--- src/rtl/muldiv_pkg.sv ---
// muldiv_pkg: shared op/state encodings and constants for the multiply/divide sequencer
package muldiv_pkg;
  typedef enum logic [1:0] {OP_MULT = 2'd0, OP_MULTU = 2'd1, OP_DIV = 2'd2, OP_DIVU = 2'd3} op_t;
  typedef enum logic [1:0] {S_IDLE = 2'd0, S_RUN = 2'd1, S_FIXUP = 2'd2} state_t;
  localparam logic [31:0] DIVZERO_LO = 32'hFFFF_FFFF;
endpackage

--- src/rtl/muldiv_step.sv ---
// muldiv_step: one combinational shift-add (multiply) or restoring shift-subtract (divide) iteration on {acc, q}
// Ports: div selects divide; acc/q form the double-width working register; m is multiplicand/divisor;
//   acc_n/q_n are the updated halves.
module muldiv_step #(parameter int WIDTH = 32) (
  input  logic             div,
  input  logic [WIDTH-1:0] acc,
  input  logic [WIDTH-1:0] q,
  input  logic [WIDTH-1:0] m,
  output logic [WIDTH-1:0] acc_n,
  output logic [WIDTH-1:0] q_n
);
  logic [WIDTH:0] sum, r, diff;
  always_comb begin
    sum   = q[0] ? {1'b0, acc} + {1'b0, m} : {1'b0, acc};
    r     = {acc, q[WIDTH-1]};
    diff  = r - {1'b0, m};
    // diff[WIDTH] set means the trial subtraction borrowed: restore and shift in a 0
    acc_n = div ? (diff[WIDTH] ? r[WIDTH-1:0] : diff[WIDTH-1:0]) : sum[WIDTH:1];
    q_n   = div ? {q[WIDTH-2:0], ~diff[WIDTH]} : {sum[0], q[WIDTH-1:1]};
  end
endmodule

--- src/rtl/muldiv_hilo_ctrl.sv ---
// muldiv_hilo_ctrl: multicycle MULT/MULTU/DIV/DIVU sequencer owning the HI/LO registers
// Ports: clk, rst_n (async active-low); start/op/a/b request, taken only in IDLE; abort flushes
//   an in-flight op; mthi/mtlo/wdata write HI/LO in IDLE; busy, done (1-cycle), hi, lo registered.
// Optional: define MULDIV_FAST_MULT_EN for a single-cycle multiply (divide timing unchanged).
module muldiv_hilo_ctrl
  import muldiv_pkg::*;
#(
  parameter int WIDTH = 32,
  parameter int CNT_W = 6
) (
  input  logic             clk,
  input  logic             rst_n,
  input  logic             start,
  input  logic [1:0]       op,
  input  logic [WIDTH-1:0] a,
  input  logic [WIDTH-1:0] b,
  input  logic             abort,
  input  logic             mthi,
  input  logic             mtlo,
  input  logic [WIDTH-1:0] wdata,
  output logic             busy,
  output logic             done,
  output logic [WIDTH-1:0] hi,
  output logic [WIDTH-1:0] lo
);
  state_t state, state_n;
  op_t op_q;
  logic [CNT_W-1:0] cnt;
  logic [WIDTH-1:0] acc, q, m, acc_s, q_s, a_abs, b_abs, quo, rem;
  logic [2*WIDTH-1:0] run_n, prod;
  logic neg_p, neg_r, sgn, divz, is_div, last, accept;
  assign sgn    = op == OP_MULT || op == OP_DIV;
  assign divz   = (op == OP_DIV || op == OP_DIVU) && b == '0;
  assign a_abs  = sgn && a[WIDTH-1] ? -a : a;
  assign b_abs  = sgn && b[WIDTH-1] ? -b : b;
  assign accept = state == S_IDLE && start && !abort;
  assign is_div = op_q == OP_DIV || op_q == OP_DIVU;
  assign busy   = state != S_IDLE;
  assign prod   = neg_p ? -{acc, q} : {acc, q};
  assign quo    = neg_p ? -q : q;
  assign rem    = neg_r ? -acc : acc;
`ifdef MULDIV_FAST_MULT_EN
  assign last  = !is_div || cnt == CNT_W'(WIDTH-1);
  assign run_n = is_div ? {acc_s, q_s} : {{WIDTH{1'b0}}, m} * {{WIDTH{1'b0}}, q};
`else
  assign last  = cnt == CNT_W'(WIDTH-1);
  assign run_n = {acc_s, q_s};
`endif
  muldiv_step #(.WIDTH(WIDTH)) u_step (
    .div(is_div), .acc(acc), .q(q), .m(m), .acc_n(acc_s), .q_n(q_s)
  );
  always_ff @(posedge clk or negedge rst_n)
    if (!rst_n) state <= S_IDLE;
    else state <= state_n;
  always_comb begin
    state_n = state;
    state_n = abort ? S_IDLE :
              state == S_IDLE ? (start ? (divz ? S_FIXUP : S_RUN) : S_IDLE) :
              state == S_RUN ? (last ? S_FIXUP : S_RUN) : S_IDLE;
  end
  always_ff @(posedge clk or negedge rst_n) begin
    if (!rst_n) begin
      op_q  <= OP_MULT;
      cnt   <= '0;
      acc   <= '0;
      q     <= '0;
      m     <= '0;
      neg_p <= 1'b0;
      neg_r <= 1'b0;
      done  <= 1'b0;
      hi    <= '0;
      lo    <= '0;
    end else begin
      done <= 1'b0;
      if (state == S_IDLE && mthi) hi <= wdata;
      if (state == S_IDLE && mtlo) lo <= wdata;
      if (accept) begin
        op_q  <= op_t'(op);
        cnt   <= '0;
        acc   <= '0;
        // divide-by-zero keeps the raw dividend in q so FIXUP can return it in HI
        q     <= divz ? a : a_abs;
        m     <= b_abs;
        neg_p <= sgn && (a[WIDTH-1] ^ b[WIDTH-1]);
        neg_r <= sgn && a[WIDTH-1];
      end else if (state == S_RUN && !abort) begin
        {acc, q} <= run_n;
        cnt      <= cnt + CNT_W'(1);
      end else if (state == S_FIXUP && !abort) begin
        // m is zero only on the divide-by-zero path, since a real divisor magnitude is nonzero
        hi   <= is_div ? (m == '0 ? q : rem) : prod[2*WIDTH-1:WIDTH];
        lo   <= is_div ? (m == '0 ? WIDTH'(DIVZERO_LO) : quo) : prod[WIDTH-1:0];
        done <= 1'b1;
      end
    end
  end
endmodule

--- config.mk ---
export PLATFORM = asap7
export DESIGN_NAME = muldiv_hilo_ctrl
export DESIGN_NICKNAME = d
export VERILOG_FILES = /design/src/rtl/muldiv_pkg.sv /design/src/rtl/muldiv_step.sv /design/src/rtl/muldiv_hilo_ctrl.sv
export SDC_FILE = /design/constraint.sdc
export NUM_CORES = 1
export LEC_CHECK = 0
export ABC_AREA = 1
export BUFFER_PORTS_ARGS = -buffer_cell BUFx4_ASAP7_75t_R
export CAP_MARGIN = 15
export CORE_MARGIN = 0.75
export CORE_UTILIZATION = 40
export CORNER = TC
export CTS_BUF_LIST = BUFx8_ASAP7_75t_R
export CTS_CLUSTER_DIAMETER = 8
export DETAILED_ROUTE_END_ITERATION = 6
export GPL_TIMING_DRIVEN = 0
export MAX_ROUTING_LAYER = M5
export PLACE_DENSITY_LB_ADDON = 0.05
export SLEW_MARGIN = 20
export SYNTH_ARGS = -nofsm -noshare
export SYNTH_HDL_FRONTEND = slang
export SYNTH_SLANG_ARGS = --single-unit
--- constraint.sdc ---
# times in ps, capacitances in fF
create_clock -name clk -period 530 [get_ports clk]
set_input_delay 106 -clock clk [delete_from_list [all_inputs] [get_ports clk]]
set_output_delay 106 -clock clk [all_outputs]
set_load 5 [all_outputs]
==> results.yml, run 1 <==
hold_path:
  hold_class: "in2async"
timing:
  period_needed_ps: 478.7
  worst_slew_pin_slew_ps: 168.2
  hold_violations: 0
  setup_violations: 0
  setup_ws_ps: 51.27
  fmax_mhz: 2089
  finalCritPeriodShare_pct: 90.33
  slew_headroom_pct: 47.45
  timing.hold.ws_ps: 11.04
  setup_tns_ps: 0
  finClkSkew_ps: 17.72
  maxSlewViolCount: 0
  rsz0062_at_grt: "no"
global_routing:
  grt_pass1_wl_um: 15060
  grt_pass1_vias: 23670
  grt_max_degree: 59
  grt.total_usage_pct: 18.30
  grt-ovfl-total: 0
critical_path:
  rrSetupSlack_ps: 51
  critPathLaunch: "q[31]$_DFFE_PN0P_"
  reg2reg_from: "q[31]$_DFFE_PN0P_"
  crit_fanout: 10
  cp-end-kind: "register"
  crit_end: "acc[31]$_DFFE_PN0P_"
  cp_cell_sequence: "BUFx2, INVx1, NOR2x1, FAx1, OAI21x1, AOI21x1, NAND2x1, AOI21x1, OAI21x1, NAND3x1, NAND2x1, BUFx3, NAND2x1, AOI21x1, OAI21x1"
  crit_slowest_cell: "DFFASRHQNx1"
  startpoint_type: "register"
  worstSetupPathType: "reg2reg"
  r2r_end: "acc[31]$_DFFE_PN0P_"
  cp.arrival_ps: 528
  required_ps: 579
  reg2regPathDepth: 15
  worst_path_largest_cell_delay_ps: 56
clocking:
  htreeDepth: 4
  cts_resized: 0
  cts_setup_buffers: 0
  clock_latency_ps: 82
  clockRootBuffer: "BUFx8"
  cts_tree: "built"
  clk_pin_slew_worst_paths_ps: 23
  numClockSinks: 172
  cts.path.max_buffers: 2
  cts_inserted_buffers: 17
  cts_hold_buf: 0
finish:
  final_area_um2: 365.2
  syn_to_final_growth_pct: 12.28
  antennaDiodeCount: 0
  final_cell_mix: "NAND2x1 (386), AOI21x1 (358), INVx1 (343)"
  nFillCells: 4593
  post-route-util_pct: 45.27
  drive_gt1_share_pct: 27.60
  final_common_cell: "NAND2x1"
  nets: 3339
  layout.cells.non_filler: 3509
route:
  drt_iter0_drc: 418
  drtPass1Iterations: 4
  m4_length_um: 1055
  dr_wl_m3_um: 4907
  vias: 26730
  routedWlPerCell_um: 3.006
  avgViaCountPerCell: 7.618
  routed_wl_um: 10550
  routedLengthm2_um: 4425
  drtAntennaViolNets: 0
  drc: 0
power:
  finalPower_mw: 4.201
  comb_power_share_pct: 79.7
  clkPwrFrac_pct: 7.6
  p_seq_share_pct: 12.7
  ir_drop_v: 0.003915
  switching_share_pct: 55.06
  p_int_mw: 1.888
  p_leak_nw: 272.0
  switchingPower_mw: 2.313
  powerDensity_nw_per_um2: 11500
placed_design:
  hpwl_um: 8884
  pre_cts_slack_ps: 53.92
  place.gp.congestion: 0.7265
  placedInstanceArea_um2: 359.0
  dpl.cell_count: 3477
  port_buffers: 169
floorplan:
  die_y_um: 30.02
  fp.coreArea_um2: 806.8
  die_x_um: 30.02
  num_rows: 105
  initial_core_util_pct: 40.31
  num_io_pins: 170
  dieArea_um2: 900.9
synthesis:
  synth_flop_cell: "DFFASRHQNx1"
  syn_inst: 2871
  syn_avg_cell_area_um2: 0.1133
  yosysSeqAreaShare_pct: 20.05
  yosysTopAreaCell: "DFFASRHQNx1"
  syn_area_um2: 325.3
  yosys.area.top_type_share_pct: 20.05
  yosysUniqueCellTypes: 42
  yosysWarnings: 1
  ys_ff_latch: 172
  ys_top_cells_by_area: "DFFASRHQNx1 (20%), AOI21x1 (13%), NAND2x1 (10%)"
  synth-async-reset-ratio_pct: 100.0
flow_run:
  maxCapViolCount: 0
status:
  outcome: "complete, no violations"
[synth_stat cells, types with 2 or more instances]
master,instances
NAND2x1,386
BUFx4f,5
MAJx2,7
OA21x2,100
OR4x1,7
AOI211x1,2
FAx1,2
NOR3x1,17
BUFx6f,4
OR3x1,29
DFFASRHQNx1,172
INVx1,343
AND2x2,120
NAND3x1,22
OAI22x1,9
OAI21x1,233
NOR2x1,271
AO32x1,2
NOR2x2,8
OA211x2,29
OR2x2,22
BUFx3,48
INVx2,16
XOR2x2,146
AOI21x1,358
AOI22x1,8
AO221x1,3
OR5x1,3
AND4x1,26
AO21x1,202
XNOR2x2,51
BUFx5,2
AND3x1,79
XNOR2x1,3
NAND2x2,8
BUFx2,122
[worst min-delay path by stage]
stage,endpoint,cells past startpoint,from,slack (ps)
floorplan,hi[2]$_DFF_PN0_,1,hi[2]$_DFF_PN0_,55
global placement,hi[3]$_DFF_PN0_,1,hi[3]$_DFF_PN0_,57
detailed placement,hi[3]$_DFF_PN0_,1,hi[3]$_DFF_PN0_,57
CTS,hi[16]$_DFF_PN0_,1,rst_n,11
global route,hi[16]$_DFF_PN0_,1,rst_n,5
finish,hi[16]$_DFF_PN0_,1,rst_n,11
[critical path, delay by kind of cell (launching register included)]
family / cells / cell delay [ps]
fa+ha+maj: 1 / 42
simple gates: 5 / 116
buf+inv: 3 / 104
compound gates: 6 / 127
flops: 1 / 56
[power by group through the flow]
stage | Combinational, mW | Clock, mW | Sequential (mW)
final | 3.35 | 0.320 | 0.532
after CTS | 3.32 | 0.325 | 0.530
after global placement | 3.30 | 0 | 0.540
after detailed placement | 3.32 | 0 | 0.540
after global routing | 3.47 | 0.337 | 0.537
after floorplan | 2.80 | 0 | 0.522
[routing by layer]
metal / track usage, % / part of all wire [%]
M7: - / 0
M6: - / 0
M4: 4.112 / 10
M3: 27.15 / 47
M2: 35.45 / 42
M5: 1.811 / 1.5
[sequential cells by signal, indices dropped and copies added, names as in the netlist]
| name | flops |
|---|---|
| acc | 32 |
| cnt | 6 |
| done | 1 |
| hi | 32 |
| lo | 32 |
| m | 32 |
| neg_p | 1 |
| neg_r | 1 |
| op_q | 1 |
| q | 32 |
| state | 2 |
[cell families after synthesis]
group | synth area share (%)
and+or+nand+nor | 28.35
adders and majority gates | 0.4079
AOI/OAI and AO/OA | 31.92
buffers and inverters | 9.387
other | 0.01345
DFF | 20.05
xor gates and xnor gates | 9.875
[cell type report]
class,instances,area [um2],share of cell area [%]
multi-input combinational,2157,229.5,62.84
buffer,182,14.59,3.996
timing repair buffer,172,18.60,5.094
tap,263,7.669,2.100
clock inverter,14,3.047,0.8344
clock buffer,18,3.149,0.8623
tie,172,7.523,2.060
sequential,172,65.20,17.85
inverter,359,15.94,4.364
Note: power is estimated with default switching activity, not from simulation.
==> run 2: changes to the inputs <==
--- a/config.mk
+++ b/config.mk
@@ -17,3 +17,2 @@
 export GPL_TIMING_DRIVEN = 0
-export MAX_ROUTING_LAYER = M5
 export PLACE_DENSITY_LB_ADDON = 0.05
--- a/constraint.sdc
+++ b/constraint.sdc
@@ -4,2 +4,2 @@
 set_output_delay 106 -clock clk [all_outputs]
-set_load 5 [all_outputs]
+set_load 0.5 [all_outputs]
==> results.yml, run 2 (synthesis gave the netlist of run 1 again) <==
status:
  outcome: "complete, no violations"
floorplan:
  die_x_um: 30.02
  num_rows: 105
  die_y_um: 30.02
  fp.coreArea_um2: 806.8
  dieArea_um2: 900.9
  initial_core_util_pct: 40.31
  num_io_pins: 170
clocking:
  clock_latency_ps: 80
  cts_inserted_buffers: 17
  htreeDepth: 4
  cts_setup_buffers: 0
  cts.path.max_buffers: 2
  cts_hold_buf: 0
  clk_pin_slew_worst_paths_ps: 22
  numClockSinks: 172
  clockRootBuffer: "BUFx8"
  cts_tree: "built"
  cts_resized: 0
global_routing:
  grt-ovfl-total: 0
  grt.total_usage_pct: 14.07
  grt_pass1_wl_um: 15050
  grt_max_degree: 59
  grt_pass1_vias: 23680
route:
  drc: 0
  vias: 26730
  drtAntennaViolNets: 0
  drtPass1Iterations: 4
  routedWlPerCell_um: 3.009
  drt_iter0_drc: 441
  avgViaCountPerCell: 7.618
  routed_wl_um: 10560
timing:
  slew_headroom_pct: 46.11
  period_needed_ps: 479.3
  maxSlewViolCount: 0
  setup_violations: 0
  worst_slew_pin_slew_ps: 172.4
  finClkSkew_ps: 15.47
  setup_tns_ps: 0
  setup_ws_ps: 50.73
  fmax_mhz: 2087
  rsz0062_at_grt: "no"
  finalCritPeriodShare_pct: 90.43
  hold_violations: 0
placed_design:
  dpl.cell_count: 3477
  pre_cts_slack_ps: 54.03
  hpwl_um: 8884
  port_buffers: 169
  place.gp.congestion: 0.6470
power:
  p_leak_nw: 272.0
  ir_drop_v: 0.003894
  powerDensity_nw_per_um2: 11380
finish:
  final_common_cell: "NAND2x1"
  syn_to_final_growth_pct: 12.28
  nets: 3339
  antennaDiodeCount: 0
  final_cell_mix: "NAND2x1 (386), AOI21x1 (358), INVx1 (343)"
  post-route-util_pct: 45.27
  layout.cells.non_filler: 3509
  drive_gt1_share_pct: 27.60
critical_path:
  worstSetupPathType: "reg2reg"
  required_ps: 579
  cp-end-kind: "register"
  startpoint_type: "register"
  critPathLaunch: "q[31]$_DFFE_PN0P_"
  crit_fanout: 10
  cp.arrival_ps: 528
  reg2reg_from: "q[31]$_DFFE_PN0P_"
flow_run:
  maxCapViolCount: 0
hold_path:
  hold_class: "in2async"
run 2: cell counts in the layout (fill, tap and decap cells not counted):
Identical to the previous run, type by type.
run 2: layer usage:
metal | vias up | global-route usage (%) | routed length (um)
M1 | 9862 | - | -
M2 | 15100 | 35.85 | 4439
M3 | 1615 | 27.14 | 4921
M4 | 143 | 3.649 | 1043
M5 | 6 | 1.815 | 152
M6 | 0 | 0 | 3
M7 | - | 0 | 0
run 2: path summary, 6_finish.rpt:
path | endpoint | slack, ps | cells past startpoint
worst max-delay path | acc[31]$_DFFE_PN0P_ | 51 | 15
worst min-delay path | hi[16]$_DFF_PN0_ | 13 | 1
worst max register to register | acc[31]$_DFFE_PN0P_ | 51 | 15
worst min register to register | hi[3]$_DFF_PN0_ | 56 | 1
max in group asynchronous | acc[5]$_DFFE_PN0P_ | 320 | 3
min in group clk | hi[11]$_DFF_PN0_ | 55 | 3
run 2: report_power, final:
group          internal, mW  total (mW)  switching (mW)
clock                 0.135       0.318           0.184
sequential            0.451       0.532          0.0807
combinational          1.30        3.30            2.00
run 2: worst max-delay path, cell delays in order, from the launching register on:
cell and delay, ps:
DFFASRHQNx1 56, BUFx2 35, INVx1 31, NOR2x1 27
FAx1 42, OAI21x1 27, AOI21x1 26, NAND2x1 15
AOI21x1 21, OAI21x1 22, NAND3x1 19, NAND2x1 25
BUFx3 39, NAND2x1 30, AOI21x1 17, OAI21x1 15
run 2: layout make-up:
class	instances	area, um2
fill	4593	441.6
buffer	182	14.59
sequential	172	65.20
tap	263	7.669
timing repair buffer	172	18.60
inverter	359	15.94
clock inverter	14	3.047
multi-input combinational	2157	229.5
clock buffer	18	3.149
tie	172	7.523
run 2: metrics by stage:
stage / power, mW / hold slack (ps) / area, um2
after floorplan: 3.278 / 54.67 / 332.7
after global placement: 3.799 / 56.56 / 357.6
after detailed placement: 3.813 / 57.12 / 359.0
after CTS: 4.137 / 11.11 / 365.2
after global routing: 4.299 / 5.090 / 365.2
final: 4.155 / 13.49 / 365.2
==> run 3: changes to the inputs <==
--- a/config.mk
+++ b/config.mk
@@ -14,3 +14,2 @@
 export CTS_BUF_LIST = BUFx8_ASAP7_75t_R
-export CTS_CLUSTER_DIAMETER = 8
 export DETAILED_ROUTE_END_ITERATION = 6
==> constraint.sdc (replaced) <==
# times in ps, capacitances in fF
create_clock -name clk -period 530 [get_ports clk]
set_input_delay 26.5 -clock clk [delete_from_list [all_inputs] [get_ports clk]]
set_output_delay 26.5 -clock clk [all_outputs]
set_load 0.5 [all_outputs]
==> results.yml, run 3 (synthesis gave the netlist of run 1 again) <==
route:
  drt_iter0_drc: 422
  routed_wl_um: 10660
  drtPass1Iterations: 4
  avgViaCountPerCell: 7.545
  drc: 0
  drtAntennaViolNets: 0
  vias: 27420
  routedWlPerCell_um: 2.933
critical_path:
  critPathLaunch: "m[27]$_DFFE_PN0P_"
  cp-end-kind: "register"
  crit_fanout: 10
  required_ps: 579
  rrSetupSlack_ps: 49
  worst_path_largest_cell_delay_ps: 93
  reg2reg_from: "m[27]$_DFFE_PN0P_"
  cp.arrival_ps: 530
  worstSetupPathType: "reg2reg"
  reg2regPathDepth: 13
  crit_slowest_cell: "DFFASRHQNx1"
  r2r_end: "acc[31]$_DFFE_PN0P_"
  cp_cell_sequence: "INVx1, NOR2x1, OA21x2, AOI21x1, OAI21x1, AOI21x1, INVx1, OAI21x1, NAND2x1, BUFx3, NAND2x1, AOI21x1, OAI21x1"
  startpoint_type: "register"
finish:
  nets: 3464
  final_cell_mix: "NAND2x1 (386), AOI21x1 (358), INVx1 (343)"
  register_area_um2: 65.20
  antennaDiodeCount: 0
  multi_input_area_um2: 229.5
  drive_gt1_share_pct: 30.29
  syn_to_final_growth_pct: 15.08
  nFillCells: 4594
  final_common_cell: "NAND2x1"
clocking:
  cts.path.max_buffers: 2
  clk_pin_slew_worst_paths_ps: 23
  clockRootBuffer: "BUFx8"
  cts_hold_buf: 123
  numClockSinks: 172
  cts_inserted_buffers: 17
  cts_resized: 0
  cts_tree: "built"
  cts_setup_buffers: 0
  htreeDepth: 4
  clock_latency_ps: 79
power:
  p_leak_nw: 280.6
  powerDensity_nw_per_um2: 11150
  ir_drop_v: 0.004021
  finalPower_mw: 4.175
timing:
  finalCritPeriodShare_pct: 90.74
  rsz0062_at_grt: "no"
  fmax_mhz: 2079
  worst_slew_pin_slew_ps: 183.9
  maxSlewViolCount: 0
  setup_tns_ps: 0
  period_needed_ps: 480.9
  finClkSkew_ps: 14.35
  setup_violations: 0
  slew_headroom_pct: 42.52
  hold_violations: 0
floorplan:
  num_rows: 105
  fp.coreArea_um2: 806.8
  die_x_um: 30.02
  initial_core_util_pct: 40.31
  die_y_um: 30.02
  dieArea_um2: 900.9
  num_io_pins: 170
hold_path:
  hold_class: "in2reg"
  worstHoldPathCells: 5
  hp-start: "a[24]"
  hold_path_end: "q[24]$_DFFE_PN0P_"
placed_design:
  port_buffers: 169
  place.gp.congestion: 0.6470
  hpwl_um: 8884
global_routing:
  grt-ovfl-total: 0
  grt_max_degree: 59
  grt.total_usage_pct: 14.19
  grt_pass1_vias: 24240
  grt_pass1_wl_um: 15240
flow_run:
  maxCapViolCount: 0
status:
  outcome: "complete, no violations"
run 3: cell count changes in the layout (fill, tap and decap cells not counted):
cell   before  now
BUFx2     122  247
run 3: metal layers:
layer	wire (um)	up-vias	part of all wire, %	track usage (%)
M7	0	-	0	0
M6	0	0	0	0
M5	139	0	1.3	1.708
M4	1049	121	9.8	3.529
M3	5008	1662	47	27.65
M2	4460	15520	42	36.09
M1	-	10110	-	-
run 3: cell type report:
cell class | instances | area share (%)
plain buffers | 182 | 3.899
clock buffers | 18 | 0.8414
clock inverters | 14 | 0.8141
inverters | 359 | 4.257
multi-input cells | 2157 | 61.31
flip-flops and latches | 172 | 17.42
well taps | 263 | 2.049
tie cells | 172 | 2.010
repair buffers | 297 | 7.405
run 3: worst max-delay path by stage:
stage,end,cells past startpoint
3_3_place_gp,acc[31]$_DFFE_PN0P_,15
4_1_cts,acc[31]$_DFFE_PN0P_,15
5_1_grt,acc[31]$_DFFE_PN0P_,15
6_report,acc[31]$_DFFE_PN0P_,13
3_5_place_dp,acc[30]$_DFFE_PN0P_,15
2_1_floorplan,acc[18]$_DFFE_PN0P_,15
run 3: worst max-delay path, delay by kind of cell, from the launching register on:
family / cells / cell delay (ps)
and+or+nand+nor: 3 / 80
AOI/OAI and AO/OA: 7 / 159
buffers and inverters: 3 / 115
DFF: 1 / 93
run 3: through the flow:
stage	util (%)	worst slack, ps	instance area [um2]	hold slack [ps]	instances
5_1_grt	46.40	36.33	374.3	2.503	3634
4_1_cts	46.38	53.92	374.2	0.3595	3632
3_3_place_gp	44.33	57.46	357.6	56.56	3474
2_1_floorplan	-	134.6	332.7	5.337	3042
6_report	46.40	49.07	374.3	7.448	3634
3_5_place_dp	44.50	56.90	359.0	19.58	3477
run 3: report_power, final:
| part | internal [mW] | switching (mW) |
|---|---|---|
| Combinational | 1.31 | 2.01 |
| Clock | 0.135 | 0.184 |
| Sequential | 0.451 | 0.0808 |
